[src/rtl/yontem1.sv]
// Registered 64-bit unsigned adder built from 4-bit carry-lookahead groups with rippled group carries.
// Optional registered carry-out is enabled by defining YONTEM1_CARRY_OUT_EN.
module yontem1 #(
  parameter int unsigned WIDTH = 64
) (
  input  logic             clk_i,
  input  logic             rst_i,
  input  logic             valid_i,
  input  logic [WIDTH-1:0] num1_i,
  input  logic [WIDTH-1:0] num2_i,
  output logic [WIDTH-1:0] sum_o,
`ifdef YONTEM1_CARRY_OUT_EN
  output logic             carry_o,
`endif
  output logic             valid_o
);

  localparam int unsigned NumGroups = WIDTH / 4;

  logic [WIDTH-1:0] w_g;
  logic [WIDTH-1:0] w_p;
  logic [WIDTH-1:0] w_sum;
  logic             w_carry;
  logic [3:0]       w_grp_g;
  logic [3:0]       w_grp_p;
  logic [3:0]       w_grp_c;

  logic [WIDTH-1:0] r_sum;
  logic             r_valid;

  assign w_g = num1_i & num2_i;
  assign w_p = num1_i ^ num2_i;

  // Lookahead inside each group; w_carry walks the group boundaries and ends as the carry-out.
  always_comb begin
    w_sum   = '0;
    w_carry = 1'b0;
    w_grp_g = '0;
    w_grp_p = '0;
    w_grp_c = '0;
    for (int k = 0; k < NumGroups; k++) begin
      w_grp_g    = w_g[4*k +: 4];
      w_grp_p    = w_p[4*k +: 4];
      w_grp_c[0] = w_carry;
      w_grp_c[1] = w_grp_g[0] | (w_grp_p[0] & w_carry);
      w_grp_c[2] = w_grp_g[1] | (w_grp_p[1] & w_grp_g[0]) | (&w_grp_p[1:0] & w_carry);
      w_grp_c[3] = w_grp_g[2] | (w_grp_p[2] & w_grp_g[1]) | (&w_grp_p[2:1] & w_grp_g[0])
                 | (&w_grp_p[2:0] & w_carry);
      w_sum[4*k +: 4] = w_grp_p ^ w_grp_c;
      w_carry = w_grp_g[3] | (w_grp_p[3] & w_grp_g[2]) | (&w_grp_p[3:2] & w_grp_g[1])
              | (&w_grp_p[3:1] & w_grp_g[0]) | (&w_grp_p & w_carry);
    end
  end

  always_ff @(posedge clk_i) begin
    if (rst_i) begin
      r_sum   <= '0;
      r_valid <= 1'b0;
    end else begin
      r_valid <= valid_i;
      if (valid_i) begin
        r_sum <= w_sum;
      end
    end
  end

`ifdef YONTEM1_CARRY_OUT_EN
  logic r_carry;

  always_ff @(posedge clk_i) begin
    if (rst_i) begin
      r_carry <= 1'b0;
    end else if (valid_i) begin
      r_carry <= w_carry;
    end
  end

  assign carry_o = r_carry;
`else
  // Carry-out is dropped when the port is configured out.
  logic w_unused_carry;
  assign w_unused_carry = w_carry;
`endif

  assign sum_o   = r_sum;
  assign valid_o = r_valid;

endmodule

[config.mk]
export PLATFORM = ihp-sg13g2
export DESIGN_NAME = yontem1
export DESIGN_NICKNAME = d
export VERILOG_FILES = /design/src/rtl/yontem1.sv
export SDC_FILE = /design/constraint.sdc
export NUM_CORES = 1
export LEC_CHECK = 0
export CAP_MARGIN = 20
export CORE_MARGIN = 24
export CORE_UTILIZATION = 56
export CTS_CLUSTER_DIAMETER = 200
export CTS_CLUSTER_SIZE = 7
export DETAILED_ROUTE_END_ITERATION = 8
export DONT_BUFFER_PORTS = 1
export HOLD_SLACK_MARGIN = 0.06
export PLACE_DENSITY_LB_ADDON = 0.08
export SKIP_CTS_REPAIR_TIMING = 1
export SLEW_MARGIN = 20
export SYNTH_ARGS = -nofsm -noshare
export SYNTH_HDL_FRONTEND = slang
export SYNTH_SLANG_ARGS = --single-unit
[constraint.sdc]
create_clock -name clk_i -period 2.36 [get_ports clk_i]
set_input_delay 0.118 -clock clk_i [delete_from_list [all_inputs] [get_ports clk_i]]
set_output_delay 0.118 -clock clk_i [all_outputs]
set_load 0.02 [all_outputs]
==> results of run 1 <==
==> synthesized netlist by cell type (2+ instances only) <==
cell and count:
nor4_2 4, nand2b_1 9, xor2_1 31, nor2_2 3, xnor2_1 88, a22oi_1 14, buf_1 38, nand4_1 3
and3_1 7, a21oi_1 97, buf_16 2, nor3_2 3, nor2_1 127, a21o_1 33, and2_1 16, or2_1 12
nand3_1 26, dfrbpq_1 65, nor2b_1 40, nor3_1 23, nand2_1 51, or4_1 2, or3_1 5, a221oi_1 17
nor4_1 3, o21ai_1 82, buf_2 10, inv_1 43, buf_4 3, a21oi_2 3, buf_8 5
==> sequential cells by signal, summed over array words and instances, names as in the netlist <==
name,cells
valid_o,1
sum_o,64
==> path summary, 6_finish.rpt <==
| check | startpoint | endpoint | slack (ns) | cells after the start |
|---|---|---|---|---|
| max reg2reg | sum_o[3] | sum_o[3] | 0.99 | 5 |
| min reg2reg | sum_o[20] | sum_o[20] | 0.38 | 2 |
| max | num1_i[3] | sum_o[54] | 0.006 | 21 |
| min | valid_i | sum_o[59] | -0.05 | 2 |
==> logic make-up after synthesis <==
family | after synthesis | share of synthesized area [%]
mux | 1 | 0.162
flops | 65 | 28.4
other cells | 1 | 0.0648
compound gates | 247 | 22.3
simple gates | 339 | 26.0
xor+xnor | 119 | 15.4
buf+inv | 101 | 7.61
==> metrics by stage <==
stage	cells	utilization [%]	setup slack (ns)	hold slack (ns)	setup TNS (ns)
2_1_floorplan	937	-	-0.159	0.279	-0.564
3_3_place_gp	949	60.3	-0.284	0.211	-1.93
3_5_place_dp	949	60.3	-0.338	0.212	-3.20
4_1_cts	981	64.6	-0.0410	-0.101	-0.114
5_1_grt	1018	67.9	-0.121	-0.0275	-0.654
6_report	1018	67.9	0.00597	-0.0513	0
==> layout make-up <==
type	count	area share (%)
tie cells	65	3.62
inverters	43	1.79
flip-flops and latches	65	24.4
clock buffers	17	5.75
repair buffers	107	8.53
clock inverters	15	0.626
multi-input cells	706	55.3
==> power by group <==
group          switching (W)  internal (W)
clock network       0.000436       0.00103
registers           0.000118       0.00163
logic               0.000334      0.000362
==> metal layers <==
layer	routed length, um	track usage (%)	vias up
Metal2	14300	24.5	2817
Metal5	0	0	-
Metal4	1030	0.234	0
Metal1	-	-	3195
Metal3	11000	13.9	192
==> worst max-delay path: cells and delay by family <==
kind / cells / cell delay, ns
simple gates: 8 / 0.95
buf+inv: 3 / 0.33
compound gates: 10 / 1.11
==> flow_summary.ini, run 1 <==
[run_status]
status = complete, but fails checks
failed_checks = negative hold slack, max-fanout violations

[clocking]
clk_pin_slew_ns = 0.03
root_buffer = buf_8
numCtsBuffers = 17
cts_buffer_depth = 2
clock_latency_ns = 0.29
htreeDepth = 4
cts_sinks = 65
cts_tree = built

[floorplanning]
tap_cells = 0
ios = 196
start_util_pct = 58.3
num_rows = 36
die_y_um = 189
die_w_um = 189
core_area_um2 = 19200
die-area_um2 = 35900

[sta]
finalHoldWorstSlack_ns = -0.0513
finClkSkew_ns = 0
setup_viol = 0
worst_pin_slew_ns = 0.222
drv_fanout = 2
fmax_mhz = 425
hold_viol = 41
period_share_pct = 99.7
slew_headroom_pct = 91.1
rsz0062_at_grt = yes
maxSlewViolCount = 0
timing.final.crit_period_ns = 2.35

[route]
wl_um = 26400
drtPass1Iterations = 4
ant_nets = 0
vias_per_cell = 6.09
drt-initial-drc-count = 390
num_vias = 6204
wire_per_inst_um = 25.9
drc = 0

[placement]
place_congestion = 0.596
portBuffers = 0
dp_hpwl_um = 20600
placed_cell_area_um2 = 11600

[finish]
multi_input_area_um2 = 7210
area_delta_synth_final_pct = 16.4
layout_commonest_cell = nor2_1
n_fill_cell = 980
nNetsFinal = 1136
register_area_um2 = 3180
final_layout_size_suffix_gt1_share_pct = 4.91
finalInstanceArea_um2 = 13000
layout_common_cells = nor2_1, a21oi_1, xnor2_1
antenna_cells = 0

[global_route]
grt_pass1_wl_um = 38500
first_global_vias = 5569
grt_max_degree = 97
grt_overflow = 0
antenna_found_initial = 0
track_usage_pct = 9.35

[power_and_ir_drop]
worst_ir_drop_vdd_uv = 6230
p_leak_nw = 462
p_per_area_nw_per_um2 = 300
p_total_w = 0.00391

[worst_setup_path]
path_max_fanout = 3
worst_ep_arrival_time_ns = 2.52
crit_path_end_kind = register
cp_common_cell = o21ai_1
path_cells = nor2_2 -> or4_1 -> a21oi_2 -> buf_2 -> or4_1 -> and4_1 -> o21ai_1 -> buf_2 -> a21o_2 -> a221oi_1 -> nor3_2 -> or3_2 -> and2_1 -> a221oi_1 -> buf_1 -> o21ai_1 -> o21ai_1 -> a21oi_2 -> o21ai_1 -> nand3_1 -> a21oi_1
cp.required_ns = 2.53
worst_setup_path_start_kind = input port
cpPeakStageDelay_ns = 0.24
crit_path_top_delay_cell = or4_1
crit_type = in -> reg

[synth]
synth_warnings = 1
synthCells = 873
synth.largest_area_cell = dfrbpq_1
synth_flop_cell = dfrbpq_1
synth_area_leaders = dfrbpq_1, xnor2_1, nor2_1
syn_area_per_cell_um2 = 12.8
yosys.area.top_type_share_pct = 28.4
synth_seq_cells = 65
synth_area_um2 = 11200
synth_cell_type_count = 39
yosysSeqAreaShare_pct = 28.4

[job]
max_cap_violations = 0

[worst_hold_path]
hold_class = in -> reg
No activity file was read; power rests on OpenSTA's default activity.
==> run 2: changes to the inputs <==
--- a/config.mk
+++ b/config.mk
@@ -6,6 +6,7 @@
 export NUM_CORES = 1
 export LEC_CHECK = 0
 export CAP_MARGIN = 20
+export CORE_ASPECT_RATIO = 0.6
 export CORE_MARGIN = 24
 export CORE_UTILIZATION = 56
 export CTS_CLUSTER_DIAMETER = 200
==> flow_summary.ini, run 2 (synthesis results as in run 1) <==
[route]
drt-initial-drc-count = 388
wl_metal3_um = 12900
drtPass1Iterations = 5
vias_per_cell = 6.14
ant_nets = 0
drt-metal2-wl_um = 14600
num_vias = 6176
wire_per_inst_um = 27.9
wl_um = 28100
top_layer = Metal4
wl_metal4_um = 660
drc = 0

[global_route]
grt_overflow = 0
grt_pass1_wl_um = 40500
antenna_found_initial = 0
grt_max_degree = 97
first_global_vias = 5922
track_usage_pct = 9.73

[worst_setup_path]
crit_end = sum_o[54]
r2r-end = sum_o[38]
crit_type = in -> reg
worst_ep_arrival_time_ns = 2.61
reg2reg_slack_ns = 1.49
crit_path_end_kind = register
crit_start = num1_i[6]
path_max_fanout = 4
worst_setup_path_start_kind = input port
cp.required_ns = 2.53
worst_r2r_path_depth = 3
reg2reg_from = sum_o[38]

[finish]
layout_common_cells = nor2_1, a21oi_1, xnor2_1
register_area_um2 = 3180
layout_commonest_cell = nor2_1
n_fill_cell = 979
nNetsFinal = 1124
area_delta_synth_final_pct = 14.6
multi_input_area_um2 = 7200
largest_reg_flops = 64
antenna_cells = 0
fin_cells = 1006
final_layout_size_suffix_gt1_share_pct = 4.67
finalInstanceArea_um2 = 12800

[placement]
place_congestion = 0.565
placed_cell_area_um2 = 11600
dp_hpwl_um = 21800
pre_cts_ws_ns = -0.421
portBuffers = 0
dpl.cell_count = 946

[floorplanning]
ios = 196
core_area_um2 = 19300
die-area_um2 = 36300
die_w_um = 231
start_util_pct = 58.0
die_y_um = 158
tap_cells = 0
num_rows = 28

[worst_hold_path]
hold_class = in -> reg

[clocking]
cts_sinks = 65
clock_latency_ns = 0.29
htreeDepth = 4
cts_tree = built
cts_buffer_depth = 2
numCtsBuffers = 17
clk_pin_slew_ns = 0.03
root_buffer = buf_8

[sta]
setup_viol = 4
hold_viol = 0
period_share_pct = 104
slew_headroom_pct = 78.1
rsz0062_at_grt = yes
maxSlewViolCount = 0
worst_slack_ns = -0.0843
finalHoldWorstSlack_ns = 0.0465
drv_fanout = 4
finClkSkew_ns = 0
worst_pin_slew_ns = 0.549
fmax_mhz = 409
timing.final.crit_period_ns = 2.44

[power_and_ir_drop]
p_leak_nw = 479
worst_ir_drop_vdd_uv = 8380
p_per_area_nw_per_um2 = 305
p_total_w = 0.00392

[job]
max_cap_violations = 0

[run_status]
failed_checks = max-fanout violations, negative setup slack
status = complete, but fails checks
run 2: report_power, final:
part | switching, W | internal [W]
clock network | 0.000449 | 0.00103
registers | 0.000118 | 0.00163
logic | 0.000357 | 0.000337
run 2: how the worst min path moves through the flow:
| stage | start | cells past startpoint | to |
|---|---|---|---|
| finish | num2_i[60] | 3 | sum_o[61] |
| global route | num2_i[60] | 3 | sum_o[61] |
| CTS | rst_i | 1 | sum_o[41] |
| detailed placement | rst_i | 1 | sum_o[41] |
| global placement | rst_i | 1 | sum_o[41] |
| floorplan | num2_i[0] | 3 | sum_o[0] |
run 2: final cells by class:
class	count	share of cell area [%]
clock inverter	15	0.636
sequential	65	24.8
clock buffer	17	5.83
tie	65	3.67
timing repair buffer	95	7.22
inverter	43	1.82
multi-input combinational	706	56.0
run 2: metal layers:
layer,track usage [%],vias to the layer above
Metal1,-,3177
Metal4,0,0
Metal5,0,-
Metal2,23.7,2842
Metal3,16.1,157
run 2: worst max-delay path, stage by stage:
cell and delay (ns):
xor2_1 0.13, nand3_1 0.12, a21oi_2 0.13, buf_1 0.11, or4_1 0.07, and4_1 0.15
o21ai_1 0.07, buf_2 0.10, a21o_2 0.14, a221oi_1 0.19, nor3_2 0.08, or3_2 0.21
and2_1 0.10, a221oi_1 0.21, buf_1 0.13, o21ai_1 0.06, o21ai_1 0.10, a21oi_2 0.11
o21ai_1 0.11, nand3_1 0.10, a21oi_1 0.08
run 2: through the flow:
step           setup TNS [ns]  utilization (%)
2_1_floorplan          -0.564                -
3_3_place_gp            -2.21             59.8
3_5_place_dp            -3.58             59.8
4_1_cts                -0.451             64.1
5_1_grt                 -2.01             66.5
6_report               -0.145             66.5
==> run 3: changes to the inputs <==
--- a/config.mk
+++ b/config.mk
@@ -8,7 +8,7 @@
 export CAP_MARGIN = 20
 export CORE_ASPECT_RATIO = 0.6
 export CORE_MARGIN = 24
-export CORE_UTILIZATION = 56
+export CORE_UTILIZATION = 59
 export CTS_CLUSTER_DIAMETER = 200
 export CTS_CLUSTER_SIZE = 7
 export DETAILED_ROUTE_END_ITERATION = 8
@@ -20,3 +20,4 @@
 export SYNTH_ARGS = -nofsm -noshare
 export SYNTH_HDL_FRONTEND = slang
 export SYNTH_SLANG_ARGS = --single-unit
+export TNS_END_PERCENT = 100
==> flow_summary.ini, run 3 (synthesis results as in run 1) <==
[run_status]
status = complete, but fails checks
failed_checks = negative hold slack, max-fanout violations, negative setup slack

[route]
vias_per_cell = 6.11
wire_per_inst_um = 27.4
drt-initial-drc-count = 318
num_vias = 6286
drtPass1Iterations = 5
wl_um = 28200
drc = 0
top_layer = Metal4
wl_metal4_um = 1010
drt-metal2-wl_um = 14500
ant_nets = 0
wl_metal3_um = 12700

[worst_setup_path]
r2r-end = sum_o[63]
reg2reg_from = sum_o[63]
crit_family = compound AO/OA/AOI/OAI gates
worst_setup_path_start_kind = input port
cp.required_ns = 2.53
crit_path_top_delay_cell = a221oi_1
cp_common_cell = o21ai_1
path_cells = xor2_1 -> nand3_1 -> a21oi_2 -> buf_2 -> or4_1 -> and4_1 -> o21ai_1 -> a21o_2 -> a221oi_1 -> nor3_2 -> or3_2 -> and2_1 -> a221oi_1 -> nor3_1 -> o21ai_1 -> a21oi_2 -> o21ai_1 -> nand3_1 -> a21oi_1
critPathBufInv = 1
reg2reg_slack_ns = 1.27
path_max_fanout = 5
worst_ep_arrival_time_ns = 2.55
crit_type = in -> reg
worst_r2r_path_depth = 5
cpPeakStageDelay_ns = 0.22
crit_path_end_kind = register

[sta]
setup_viol = 1
worst_slack_ns = -0.0231
slew_headroom_pct = 91.0
finClkSkew_ns = 0
timing.final.crit_period_ns = 2.38
worst_pin_slew_ns = 0.226
rsz0062_at_grt = yes
finalHoldWorstSlack_ns = -0.113
maxSlewViolCount = 0
fmax_mhz = 420
period_share_pct = 101
hold_viol = 27
drv_fanout = 1

[floorplanning]
core_area_um2 = 18100
die_y_um = 155
die-area_um2 = 35000
num_rows = 27
ios = 196
die_w_um = 226
tap_cells = 0
start_util_pct = 61.8

[worst_hold_path]
hold_class = in -> reg
min_from = rst_i
min_path_cells = 1
worstHoldEndpoint = sum_o[46]

[power_and_ir_drop]
p_leak_nw = 388
worst_ir_drop_vdd_uv = 6280
p_per_area_nw_per_um2 = 301
p_total_w = 0.00395

[clocking]
cts_tree = built
root_buffer = buf_8
clk_pin_slew_ns = 0.03
clock_latency_ns = 0.30
htreeDepth = 4
cts_sinks = 65
numCtsBuffers = 17
cts_buffer_depth = 2

[global_route]
antenna_found_initial = 0
grt_pass1_wl_um = 40700
grt_overflow = 0
grt_max_degree = 97
track_usage_pct = 10.2
first_global_vias = 5899

[placement]
portBuffers = 0
dpl.cell_count = 952
place_congestion = 0.590
dp_hpwl_um = 21900
placed_cell_area_um2 = 11600

[finish]
antenna_cells = 0
layout_common_cells = nor2_1, a21oi_1, xnor2_1
nNetsFinal = 1146
largest_reg_flops = 64
finalInstanceArea_um2 = 13100
final_layout_size_suffix_gt1_share_pct = 4.47
fin_cells = 1028
layout_commonest_cell = nor2_1
final_core_util_pct = 72.3
n_fill_cell = 897
area_delta_synth_final_pct = 17.0

[job]
max_cap_violations = 0
-- run 3: cell count changes in the layout (fill, tap and decap cells not counted) --
| cell | before | now |
|---|---|---|
| dlygate4sd3_1 | 17 | 37 |
| a21oi_1 | 93 | 94 |
| nor2_2 | 3 | 4 |
| nor2_1 | 127 | 126 |
| nand2b_1 | 9 | 8 |
| buf_1 | 72 | 76 |
| nand2b_2 | 0 | 1 |
| buf_16 | 18 | 16 |
| a21oi_2 | 7 | 6 |
-- run 3: worst max path at each step --
stage	start	endpoint	slack [ns]	cells past startpoint
2_1_floorplan	num2_i[1]	sum_o[61]	-0.16	18
3_3_place_gp	num2_i[1]	sum_o[54]	-0.28	19
3_5_place_dp	num2_i[1]	sum_o[54]	-0.38	19
4_1_cts	num2_i[1]	sum_o[54]	-0.08	19
5_1_grt	num1_i[6]	sum_o[54]	-0.21	18
6_report	num2_i[4]	sum_o[54]	-0.02	19
-- run 3: power breakdown --
group          internal, W  switching [W]
registers          0.00163       0.000119
clock network      0.00103       0.000448
logic             0.000376       0.000343
total              0.00304       0.000909
-- run 3: area by class of cell --
type | count | area [um^2] | area share [%]
Inverter | 43 | 234 | 1.78
Tie cell | 65 | 472 | 3.60
Clock buffer | 17 | 749 | 5.71
Multi-Input combinational cell | 706 | 7200 | 54.9
Sequential cell | 65 | 3180 | 24.3
Timing Repair Buffer | 117 | 1190 | 9.09
Clock inverter | 15 | 81.6 | 0.623
-- run 3: stage by stage --
step | hold WS, ns | worst slack [ns] | setup TNS (ns)
4_1_cts | -0.111 | -0.0824 | -0.212
3_3_place_gp | 0.205 | -0.276 | -2.14
3_5_place_dp | 0.206 | -0.380 | -3.45
6_report | -0.113 | -0.0231 | -0.0231
5_1_grt | -0.106 | -0.209 | -1.48
2_1_floorplan | 0.279 | -0.159 | -0.564
-- run 3: metal layers --
| metal | up-vias | track usage (%) |
|---|---|---|
| Metal5 | - | 0 |
| Metal4 | 0 | 0.101 |
| Metal3 | 194 | 16.3 |
| Metal2 | 2873 | 25.3 |
| Metal1 | 3219 | - |
